$ cat src/rtl/icache_boot_loader_pkg.sv
// Shared definitions for the ICache boot loader: loader FSM encoding and
// program-size constants.
package icache_boot_loader_pkg;

    localparam int unsigned LDR_ADDR_W     = 10;
    localparam int unsigned LDR_DATA_W     = 32;
    localparam int unsigned LDR_MAX_WORDS  = 1 << LDR_ADDR_W;
    localparam int unsigned BYTES_PER_WORD = 4;

    typedef enum logic [2:0] {
        StLenHi = 3'd0,
        StLenLo = 3'd1,
        StData  = 3'd2,
        StCsum  = 3'd3,
        StDone  = 3'd4,
        StError = 3'd5
    } state_e;

    // States in which the loader consumes stream bytes.
    function automatic logic accepts_bytes(input state_e s);
        return (s == StLenHi) || (s == StLenLo) || (s == StData) || (s == StCsum);
    endfunction

    // States between the first length byte and a terminal state.
    function automatic logic is_loading(input state_e s);
        return (s == StLenLo) || (s == StData) || (s == StCsum);
    endfunction

endpackage

$ cat src/rtl/icache_boot_loader_byte_packer.sv
// Packs a byte stream MSB-first into DATA_W-bit words and emits a one-cycle
// word_valid pulse, registered, after the last byte of each word.
module icache_boot_loader_byte_packer
    import icache_boot_loader_pkg::*;
#(
    parameter int unsigned DATA_W = LDR_DATA_W
) (
    input  logic              clk_i,
    input  logic              rst_i,
    input  logic              shift_i,
    input  logic [7:0]        byte_i,
    output logic              last_byte_o,
    output logic              word_valid_o,
    output logic [DATA_W-1:0] word_o
);

    localparam int unsigned ACC_W = DATA_W - 8;

    logic [1:0]        idx_q, idx_d;
    logic [ACC_W-1:0]  acc_q, acc_d;
    logic              word_valid_q, word_valid_d;
    logic [DATA_W-1:0] word_q, word_d;

    assign last_byte_o  = (idx_q == 2'(BYTES_PER_WORD - 1));
    assign word_valid_o = word_valid_q;
    assign word_o       = word_q;

    always_comb begin
        idx_d        = idx_q;
        acc_d        = acc_q;
        word_valid_d = 1'b0;
        word_d       = word_q;
        if (shift_i) begin
            // Index wraps 3 -> 0 at the word boundary.
            idx_d = idx_q + 2'd1;
            if (last_byte_o) begin
                word_d       = {acc_q, byte_i};
                word_valid_d = 1'b1;
                acc_d        = '0;
            end else begin
                acc_d = {acc_q[ACC_W-9:0], byte_i};
            end
        end
    end

    always_ff @(posedge clk_i) begin
        if (rst_i) begin
            idx_q        <= '0;
            acc_q        <= '0;
            word_valid_q <= 1'b0;
            word_q       <= '0;
        end else begin
            idx_q        <= idx_d;
            acc_q        <= acc_d;
            word_valid_q <= word_valid_d;
            word_q       <= word_d;
        end
    end

endmodule

$ cat src/rtl/icache_boot_loader.sv
// Boot loader: parses a length-prefixed, XOR-checksummed byte stream, writes
// the packed instructions into the ICache from address 0 and releases the core.
module icache_boot_loader
    import icache_boot_loader_pkg::*;
#(
    parameter int unsigned ADDR_W    = LDR_ADDR_W,
    parameter int unsigned DATA_W    = LDR_DATA_W,
    parameter int unsigned MAX_WORDS = LDR_MAX_WORDS
) (
    input  logic              clk,
    input  logic              rst,
    input  logic              byte_valid,
    input  logic [7:0]        byte_data,
    output logic              byte_ready,
    output logic              ic_we,
    output logic [ADDR_W-1:0] ic_waddr,
    output logic [DATA_W-1:0] ic_wdata,
    output logic              start,
    output logic              busy,
    output logic              err
);

    // One extra bit so a full-size program (2**ADDR_W words) is representable.
    localparam int unsigned CNT_W = ADDR_W + 1;

    state_e            state_q, state_d;
    logic [7:0]        len_hi_q, len_hi_d;
    logic [CNT_W-1:0]  len_q, len_d;
    logic [CNT_W-1:0]  word_cnt_q, word_cnt_d;
    logic [7:0]        csum_q, csum_d;
    logic [ADDR_W-1:0] waddr_q, waddr_d;

    logic              accept;
    logic              shift_en;
    logic              last_byte;
    logic              word_valid;
    logic [DATA_W-1:0] word;
    logic [15:0]       len_full;

    assign byte_ready = !rst && accepts_bytes(state_q);
    assign accept     = byte_valid && byte_ready;
    assign shift_en   = accept && (state_q == StData);
    assign len_full   = {len_hi_q, byte_data};

    icache_boot_loader_byte_packer #(
        .DATA_W (DATA_W)
    ) u_packer (
        .clk_i        (clk),
        .rst_i        (rst),
        .shift_i      (shift_en),
        .byte_i       (byte_data),
        .last_byte_o  (last_byte),
        .word_valid_o (word_valid),
        .word_o       (word)
    );

    always_comb begin
        state_d    = state_q;
        len_hi_d   = len_hi_q;
        len_d      = len_q;
        word_cnt_d = word_cnt_q;
        csum_d     = csum_q;
        waddr_d    = waddr_q;
        if (accept) begin
            unique case (state_q)
                StLenHi: begin
                    len_hi_d = byte_data;
                    state_d  = StLenLo;
                end
                StLenLo: begin
                    len_d      = len_full[CNT_W-1:0];
                    word_cnt_d = '0;
                    csum_d     = '0;
                    if (len_full == 16'd0) begin
                        state_d = StCsum;
                    end else if ({16'd0, len_full} > MAX_WORDS) begin
                        state_d = StError;
                    end else begin
                        state_d = StData;
                    end
                end
                StData: begin
                    csum_d = csum_q ^ byte_data;
                    if (last_byte) begin
                        // Address is latched alongside the packed word so both appear together.
                        waddr_d    = word_cnt_q[ADDR_W-1:0];
                        word_cnt_d = word_cnt_q + CNT_W'(1);
                        if (word_cnt_d == len_q) begin
                            state_d = StCsum;
                        end
                    end
                end
                StCsum: begin
                    state_d = (byte_data == csum_q) ? StDone : StError;
                end
                default: ;
            endcase
        end
    end

    always_ff @(posedge clk) begin
        if (rst) begin
            state_q    <= StLenHi;
            len_hi_q   <= '0;
            len_q      <= '0;
            word_cnt_q <= '0;
            csum_q     <= '0;
            waddr_q    <= '0;
        end else begin
            state_q    <= state_d;
            len_hi_q   <= len_hi_d;
            len_q      <= len_d;
            word_cnt_q <= word_cnt_d;
            csum_q     <= csum_d;
            waddr_q    <= waddr_d;
        end
    end

    assign ic_we    = word_valid;
    assign ic_wdata = word;
    assign ic_waddr = waddr_q;
    assign start    = (state_q == StDone);
    assign err      = (state_q == StError);
    assign busy     = is_loading(state_q);

endmodule
$ cat config.mk
export PLATFORM = ihp-sg13g2
export DESIGN_NAME = icache_boot_loader
export DESIGN_NICKNAME = d
export VERILOG_FILES = /design/src/rtl/icache_boot_loader_pkg.sv /design/src/rtl/icache_boot_loader_byte_packer.sv /design/src/rtl/icache_boot_loader.sv
export SDC_FILE = /design/constraint.sdc
export NUM_CORES = 1
export LEC_CHECK = 0
export BUFFER_PORTS_ARGS = -buffer_cell sg13g2_buf_1
export CAP_MARGIN = 20
export CELL_PAD_IN_SITES_DETAIL_PLACEMENT = 1
export CELL_PAD_IN_SITES_GLOBAL_PLACEMENT = 1
export CORE_UTILIZATION = 42
export DETAILED_ROUTE_END_ITERATION = 16
export PLACE_DENSITY_LB_ADDON = 0.1
export SYNTH_ARGS = -nofsm -noshare
export SYNTH_HDL_FRONTEND = slang
export SYNTH_SLANG_ARGS = --single-unit
$ cat constraint.sdc
create_clock -name clk -period 1.27 [get_ports clk]
set_input_delay 0.0635 -clock clk [delete_from_list [all_inputs] [get_ports clk]]
set_output_delay 0.0635 -clock clk [all_outputs]
set_load 0.01 [all_outputs]
==> results of run 1 <==
[cells by family (layout without fill, tap and decap cells)]
group,after synthesis,after routing
muxes,3,3
and+or+nand+nor,285,285
other,1,110
xor gates and xnor gates,19,19
DFF,110,110
buffers and inverters,64,177
AOI/OAI and AO/OA,137,137
[critical path: cells and delay by family (launching register included)]
family / cells / cell delay, ns
XOR/XNOR: 1 / 0.14
AND/OR/NAND/NOR: 4 / 0.56
flip-flops: 1 / 0.23
AO/OA/AOI/OAI: 1 / 0.15
[cell type report]
cell class	count	share of cell area, %
Clock buffer	17	6.08
Clock inverter	2	0.0884
Inverter	9	0.442
Multi-Input combinational cell	444	32.1
Sequential cell	110	43.8
Tie cell	110	6.48
Timing Repair Buffer	149	11.1
[per-layer routing]
layer / vias up / track usage, %
Metal5: - / 0
Metal4: 0 / 0
Metal3: 38 / 12.5
Metal2: 2067 / 19.6
Metal1: 2475 / -
[metrics by stage]
step                std cells  area, µm²
floorplan                 728      10700
global placement          815      11300
detailed placement        815      11300
CTS                       835      12100
global route              841      12300
finish                    841      12300
[state kept, by name, indices dropped and copies added (netlist names)]
register and flops:
u_packer.idx_q 2, len_q 11, state_q 3, len_hi_q 8, word_cnt_q 11, csum_q 8
ic_waddr 10, u_packer.word_o 32, u_packer.acc_q 24, u_packer.word_valid_o 1
[power breakdown]
group	total [mW]	switching, mW	internal [mW]
registers	4.74	0.0138	4.73
clock network	2.87	0.978	1.89
logic	0.287	0.196	0.0909
total	7.90	1.19	6.71
[timing repair]
| action | CTS | global route |
|---|---|---|
| setup buffers | 0 | 7 |
| gates resized for setup | 2 | 35 |
| hold buffers | 1 | 0 |
| pin swaps | 1 | 8 |
| setup endpoints to repair | 7 | 75 |
| endpoints found under the hold margin | 1 | 0 |
| cloned | 0 | 0 |
[how the worst min path moves through the flow]
stage	to	slack, ns	cells past startpoint
2_1_floorplan	state_q[2]	0.18	2
3_3_place_gp	u_packer.word_o[4]	0.28	2
3_5_place_dp	u_packer.word_o[31]	0.29	2
4_1_cts	u_packer.word_o[3]	0.02	3
5_1_grt	u_packer.acc_q[3]	0.02	3
6_report	u_packer.word_o[3]	0.02	3
[placed cells by master (no fill, tap or decap), types with 3 or more instances in the layout]
master | Yosys | routed
nor3_2 | 2 | 3
nand4_1 | 9 | 9
buf_2 | 4 | 19
buf_8 | 6 | 11
o21ai_1 | 19 | 19
or2_1 | 4 | 4
dfrbpq_1 | 110 | 109
a21oi_1 | 101 | 100
and2_1 | 7 | 6
nor4_1 | 4 | 4
nand2b_1 | 18 | 17
tiehi | 1 | 110
mux2_1 | 3 | 3
nand2_1 | 169 | 167
a22oi_1 | 11 | 11
buf_16 | 0 | 17
inv_1 | 8 | 10
xor2_1 | 8 | 8
nor2_2 | 1 | 3
buf_1 | 37 | 113
a21o_1 | 3 | 3
nand3_1 | 12 | 12
xnor2_1 | 11 | 11
buf_4 | 8 | 5
nor2_1 | 33 | 31
nor2b_1 | 15 | 15
[cells in the mapped netlist, drive strengths merged]
| cell | n | share of area [%] |
|---|---|---|
| a21o | 3 | 0.38 |
| a21oi | 102 | 9.4 |
| a221oi | 2 | 0.29 |
| a22oi | 11 | 1.2 |
| and2 | 7 | 0.64 |
| and3 | 2 | 0.26 |
| and4 | 1 | 0.15 |
| buf | 55 | 5.7 |
| dfrbpq | 110 | 54 |
| inv | 9 | 0.55 |
| mux2 | 3 | 0.55 |
| nand2 | 169 | 12 |
| nand2b | 19 | 1.8 |
| nand3 | 12 | 1.1 |
| nand3b | 2 | 0.26 |
| nand4 | 9 | 0.99 |
| nor2 | 34 | 2.5 |
| nor2b | 15 | 1.4 |
| nor3 | 5 | 0.60 |
| nor4 | 4 | 0.44 |
| o21ai | 19 | 1.7 |
| or2 | 4 | 0.37 |
| or4 | 2 | 0.29 |
| tiehi | 1 | 0.073 |
| xnor2 | 11 | 1.6 |
| xor2 | 8 | 1.2 |
==> parameters.txt, run 1 <==
Parameter                              Value

Worst setup path
  Cells along the critical path ... nand4_1 -> xor2_1 -> nand3_1 -> nand3_1 -> nand4_1 -> a221oi_1
  WP data arrival ... around 1.4 ns
  Category of the most critical setup path ... reg -> reg
  Worst reg2reg path depth ... 6
  Reg2Reg Setup Slack ... 0.04 ns
  Crit path capture ... state_q[0]
  Startpoint of the most critical setup path ... word_cnt_q[3]
  CP max stage delay ... approximately 0.25 ns
  RR Startpoint ... word_cnt_q[3]
  CP startpoint kind ... flip-flop
  Highest net fanout along the worst path ... 6
  Cell with the largest stage delay on the worst path ... nand4_1
  Worst R2R End ... state_q[0]
  Critical path required time ... around 1.4 ns
  Crit path capture type ... flip-flop

Timing
  Final min period ... 1.23 ns
  Max-fanout violation count ... 1
  Minimum setup slack in the final design ... between 0.04 and 0.05 ns
  Post-Route Setup TNS ... 0 ns
  Slew @ Worst Pin ... 0.232 ns
  Final-report hold violation count ... 0
  Count of final max-slew check failures ... 0
  Unrepaired setup endpoints after global routing ... yes
  Max Freq ... 816 MHz
  Setup-failing EPs final ... 0
  Slew HR ... about nine tenths
  Clock skew ... around 0.0046 ns
  Hold Slack ... ~0.019 ns
  Share of the clock period used by the worst path ... 96.5%

Cells and area
  Fraction of layout cells with a size suffix above 1 ... approximately 8.0%
  # nets final ... around 850
  Filler instances ... 1603
  Synthesis-to-layout area growth ... 24.0%
  Final core utilization ... 53.2%
  Multi-input gate area in the final layout ... a little under 4000 µm²
  Area used by sequential logic in the layout ... about 5400 µm²
  Diode count ... 0

Floorplan
  Die Area ... between 30000 and 40000 µm²
  Die boundary width ... 189 µm
  Height of the die ... around 190 µm
  Tapcell Cnt ... 0
  I/O pin cnt ... 58
  Row Count ... 40
  Effective utilization at floorplan ... 42.9%
  Placeable Area ... between 20000 and 25000 µm²

CTS
  CTS Root Buffer Type ... buf_8
  Clock tree from TritonCTS ... done
  Clock-pin slew reported for the worst setup and hold paths after clock tree synthesis ... roughly 0.030 ns
  Maximum level of the CTS H-tree ... 4
  Worst skew pair latency ... about 0.30 ns
  Clock Tree Buf Depth ... 2
  Num Clock Sinks ... between 100 and 150
  TritonCTS buffer count ... 17

Logic synthesis
  Sequential share of the synthesized area ... a little over half
  Synth Register Bits ... 110
  Synthesized area per cell ... 16.0 µm²
  Count of mapped cells out of synthesis ... roughly 620
  Distinct cell type count after synthesis ... 34
  Multiplexer fraction of the synthesized cell area ... less than 1%
  Combinational family with the most area after synthesis ... simple AND/OR/NAND/NOR gates
  Fraction of the mapped netlist area in compound gates ... about an eighth
  Area of the mapped netlist ... roughly 9900 µm²
  Simple-gate share of the synthesized area ... 23.1%
  Area share of xor/xnor cells in the synthesized design ... around 2.8%
  Count of synthesis-stage warnings from yosys ... 1

Power
  Peak supply drop ... ~0.0069 V
  Total power per unit cell area ... ~640 nW/µm²
  Tot Pwr ... between 7 and 8 mW
  Reported leakage power ... 652 nW

Detailed routing
  Vias per std cell ... 5.45
  Router iterations before antenna repair ... 4
  Metal3 WL ... ~9000 µm
  Total routed wire length on the Metal2 layer ... 10900 µm
  Number of remaining DRC errors ... 0
  Routed wire length per instance ... 23.8 µm
  Routed Wire Length ... roughly 20000 µm
  DRT iter0 DRCs ... about 230
  Metal4 wire len ... ~220 µm
  Via count ... 4580
  Routed Antenna Nets ... 0
  Highest metal layer with signal wires ... Metal4

Min path
  Launch instance of the worst min-delay path ... byte_data[3]
  Class of the most critical hold timing path ... in -> reg

Run status
  Violated checks ... max-fanout violations
  Result of the run ... complete, but fails checks

Flow run
  Max-capacitance violation count ... 0

Global routing
  Gr usage total ... 7.83%
  Antenna violations before repair ... 0
  Number of global-route vias before repair ... about 5100
  Total congestion overflow after global routing ... 0
  Wire length of the first global-routing pass ... approximately 32000 µm
  Largest net degree at the start of global routing ... 17

Placed design
  Weighted congestion at the end of routability-driven global placement ... 0.508
  Number of port buffers ... 57
  Dpl hpwl ... 15700 µm
  Worst slack, placed ... around 0.0086 ns
No activity file was read; power rests on OpenSTA's default activity.
==> run 2: changes to the inputs <==
--- a/config.mk
+++ b/config.mk
@@ -9,9 +9,12 @@
 export CAP_MARGIN = 20
 export CELL_PAD_IN_SITES_DETAIL_PLACEMENT = 1
 export CELL_PAD_IN_SITES_GLOBAL_PLACEMENT = 1
-export CORE_UTILIZATION = 42
+export CORE_UTILIZATION = 43
+export CTS_CLUSTER_DIAMETER = 50
 export DETAILED_ROUTE_END_ITERATION = 16
 export PLACE_DENSITY_LB_ADDON = 0.1
+export SETUP_SLACK_MARGIN = 0.05
 export SYNTH_ARGS = -nofsm -noshare
 export SYNTH_HDL_FRONTEND = slang
+export SYNTH_HIERARCHICAL = 1
 export SYNTH_SLANG_ARGS = --single-unit
==> run 2 against run 1 <==
The flow still finishes with violations (max-fanout violations). Highest routed layer unchanged. Largest power group unchanged. Clock power increased by 5%. Critical path type unchanged. Core utilization increased by 1.0 points. Via count decreased by 1.3%.
==> parameters.txt, run 2 <==
Parameter                              Value

Floorplan
  Die boundary width ... 189 µm (about the same)
  Row Count ... 40 (unchanged)
  Placeable Area ... 23200 µm² (about the same)
  I/O pin cnt ... 58 (unchanged)
  Height of the die ... 189 µm (about the same)
  Tapcell Cnt ... 0 (unchanged)
  Effective utilization at floorplan ... 44.0% (was 42.9%)
  Die Area ... 35700 µm² (was 35600 µm²)

Placed design
  Weighted congestion at the end of routability-driven global placement ... 0.453 (was 0.508)
  Dpl hpwl ... 15100 µm (was 15700 µm)
  Total instance count after detailed placement ... 798 (was 815)
  Number of port buffers ... 57 (unchanged)
  Standard cell area after detailed placement ... 11500 µm² (was 11300 µm²)

Timing
  Final min period ... 1.25 ns (was 1.23 ns)
  Unrepaired setup endpoints after global routing ... yes (unchanged)
  Share of the clock period used by the worst path ... 98.4% (was 96.5%)
  Final-report hold violation count ... 0 (unchanged)
  Slew HR ... 90.5% (was 90.7%)
  Max Freq ... 800 MHz (was 816 MHz)
  Slew @ Worst Pin ... 0.238 ns (was 0.232 ns)
  Clock skew ... 0.0218 ns (was 0.00459 ns)
  Max-fanout violation count ... 1 (unchanged)
  Count of final max-slew check failures ... 0 (unchanged)
  Setup-failing EPs final ... 0 (unchanged)

CTS
  Num Clock Sinks ... 110 (unchanged)
  Clock tree from TritonCTS ... done (unchanged)
  CTS Root Buffer Type ... buf_8 (unchanged)
  Worst skew pair latency ... 0.31 ns (was 0.30 ns)
  Maximum level of the CTS H-tree ... 4 (unchanged)
  TritonCTS buffer count ... 17 (unchanged)
  Clock Tree Buf Depth ... 2 (unchanged)
  Clock-pin slew reported for the worst setup and hold paths after clock tree synthesis ... 0.03 ns (about the same)

Detailed routing
  Metal3 WL ... 7390 µm (was 8920 µm)
  Routed Antenna Nets ... 0 (unchanged)
  Vias per std cell ... 5.30 (was 5.45)
  Routed Wire Length ... 19600 µm (was 20000 µm)
  Routed wire length per instance ... 23.0 µm (was 23.8 µm)
  DRT iter0 DRCs ... 172 (was 233)
  Metal4 wire len ... 220 µm (was 218 µm)
  Total routed wire length on the Metal2 layer ... 12000 µm (was 10900 µm)
  Router iterations before antenna repair ... 4 (unchanged)
  Via count ... 4520 (was 4580)
  Number of remaining DRC errors ... 0 (unchanged)

Worst setup path
  Worst reg2reg path depth ... 7 (was 6)
  Category of the most critical setup path ... reg -> reg (unchanged)
  Crit path capture type ... flip-flop (unchanged)
  Worst R2R End ... state_q[0] (unchanged)
  Reg2Reg Setup Slack ... 0.02 ns (was 0.04 ns)
  CP startpoint kind ... flip-flop (unchanged)
  RR Startpoint ... word_cnt_q[3] (unchanged)
  Highest net fanout along the worst path ... 3 (was 6)
  Critical path required time ... 1.43 ns (about the same)
  WP data arrival ... 1.42 ns (was 1.39 ns)

Global routing
  Gr usage total ... 7.64% (was 7.83%)
  Largest net degree at the start of global routing ... 17 (unchanged)
  Total congestion overflow after global routing ... 0 (unchanged)
  Antenna violations before repair ... 0 (unchanged)
  Wire length of the first global-routing pass ... 31600 µm (was 32500 µm)
  Number of global-route vias before repair ... 4850 (was 5054)

Cells and area
  Most common cell after layout, fill and taps aside ... buf_1 (was nand2_1)
  Synthesis-to-layout area growth ... 23.3% (was 24.0%)
  Diode count ... 0 (unchanged)
  Most frequent cells in the layout ... buf_1 (146), tiehi (110), dfrbpq_1 (103), nand2_1 (101), a21oi_1 (78) (was nand2_1 (167), buf_1 (113), tiehi (110), dfrbpq_1 (109), a21oi_1 (100))
  Final instance area ... 12600 µm² (was 12300 µm²)
  Number of flip-flops under the largest register name ... 32 (unchanged)
  Non-filler instance count after layout ... 853 (was 841)
  Fraction of layout cells with a size suffix above 1 ... 14.7% (was 7.97%)
  # nets final ... 851 (was 852)

Power
  Peak supply drop ... 0.00663 V (was 0.00692 V)
  Tot Pwr ... 7.98 mW (was 7.90 mW)
  Reported leakage power ... 639 nW (was 652 nW)
  Total power per unit cell area ... 634 nW/µm² (was 641 nW/µm²)

Logic synthesis
  Area of the mapped netlist ... 10200 µm² (was 9930 µm²)
  Post-synth top flop ... dfrbpq_1 (unchanged)
  Synthesized area per cell ... 17.2 µm² (was 16.0 µm²)
  Synth Register Bits ... 110 (unchanged)
  Dominant cell by count in the synthesized netlist ... dfrbpq_1 (was nand2_1)
  Count of mapped cells out of synthesis ... 595 (was 619)
  Fraction of post-synthesis cell area in the top cell type by area ... 52.8% (was 54.3%)
  Most numerous cell types in the synthesized netlist ... dfrbpq_1 (110), nand2_1 (103), a21oi_1 (80) (was nand2_1 (169), dfrbpq_1 (110), a21oi_1 (101))
  Distinct cell type count after synthesis ... 36 (was 34)
  Most area-consuming cells after synthesis ... dfrbpq_1 (53%), nand2_1 (7.3%), a21oi_1 (7.1%) (was dfrbpq_1 (54%), nand2_1 (12%), a21oi_1 (9.2%))
  Area leader, netlist ... dfrbpq_1 (unchanged)
  Sequential share of the synthesized area ... 52.8% (was 54.3%)
  Count of synthesis-stage warnings from yosys ... 4 (was 1)

Min path
  Launch instance of the worst min-delay path ... byte_data[7] (was byte_data[3])
  Worst hold path endpoint ... len_q[7] (was u_packer.word_o[3])
  Class of the most critical hold timing path ... in -> reg (unchanged)
  Hold path cells ... 3 (unchanged)

Flow run
  Max-capacitance violation count ... 0 (unchanged)

Run status
  Violated checks ... max-fanout violations (unchanged)
  Result of the run ... complete, but fails checks (unchanged)
run 2: logic make-up after synthesis:
family,after synthesis,synth area share [%]
simple gates,272,23.4
flops,110,52.8
xor+xnor,19,2.70
compound gates,136,13.8
mux,5,0.889
buf+inv,51,6.26
other cells,2,0.142
run 2: critical path: stages (launching register included):
cell and delay (ns):
dfrbpq_2 0.20, nand4_1 0.11, buf_2 0.10, nor3_2 0.10, nand3_1 0.15, mux2_1 0.17, nand4_1 0.14, a221oi_1 0.14
run 2: timing repair:
action                                  in CTS  in global routing
setup buffers                                7                 18
pin swaps                                    6                 14
resized for setup                            5                 21
endpoints found under the setup margin      30                 76
hold endpoints to repair                     1                  0
hold buffers                                 1                  0
run 2: per-stage QoR:
stage / utilization, % / setup WS, ns / TNS (ns) / hold WS [ns]
after detailed placement: 49.4 / -0.0701 / -0.685 / 0.292
after global routing: 54.2 / -0.0468 / -0.0468 / 0.0110
after global placement: 49.4 / -0.0595 / -0.567 / 0.287
after CTS: 53.4 / 0.0461 / 0 / 0.0174
after floorplan: - / -0.0257 / -0.617 / 0.167
final: 54.2 / 0.0198 / 0 / 0.0256
run 2: power by group:
| group | internal [mW] | total [mW] | switching [mW] |
|---|---|---|---|
| registers | 4.72 | 4.73 | 0.0109 |
| logic | 0.0615 | 0.228 | 0.167 |
| clock network | 2.01 | 3.02 | 1.01 |
| total | 6.79 | 7.98 | 1.19 |
run 2: area by class of cell:
class	count	area, µm²
repair buffers	159	1280
clock inverters	2	10.9
fillers	1610	10600
tie cells	110	798
flip-flops and latches	110	5400
multi-input cells	432	4190
inverters	10	63.5
clock buffers	30	844
run 2: worst max path at each step:
stage | slack, ns | cells after the start | startpoint | end
after global placement | -0.06 | 9 | state_q[0] | u_packer/word_o[11]
after global routing | -0.05 | 7 | word_cnt_q[3] | state_q[0]
after detailed placement | -0.07 | 9 | state_q[2] | u_packer/word_o[9]
after floorplan | -0.03 | 12 | state_q[2] | u_packer/word_o[11]
final | 0.02 | 7 | word_cnt_q[3] | state_q[0]
after CTS | 0.05 | 6 | word_cnt_q[0] | state_q[0]
run 2: metal layers:
layer   share of wire, %  up-vias  global-route usage, %
Metal4               1.1        0                      0
Metal2                61     2006                   21.4
Metal3                38       29                   10.4
Metal5                 0        -                      0
Metal1                 -     2485                      -
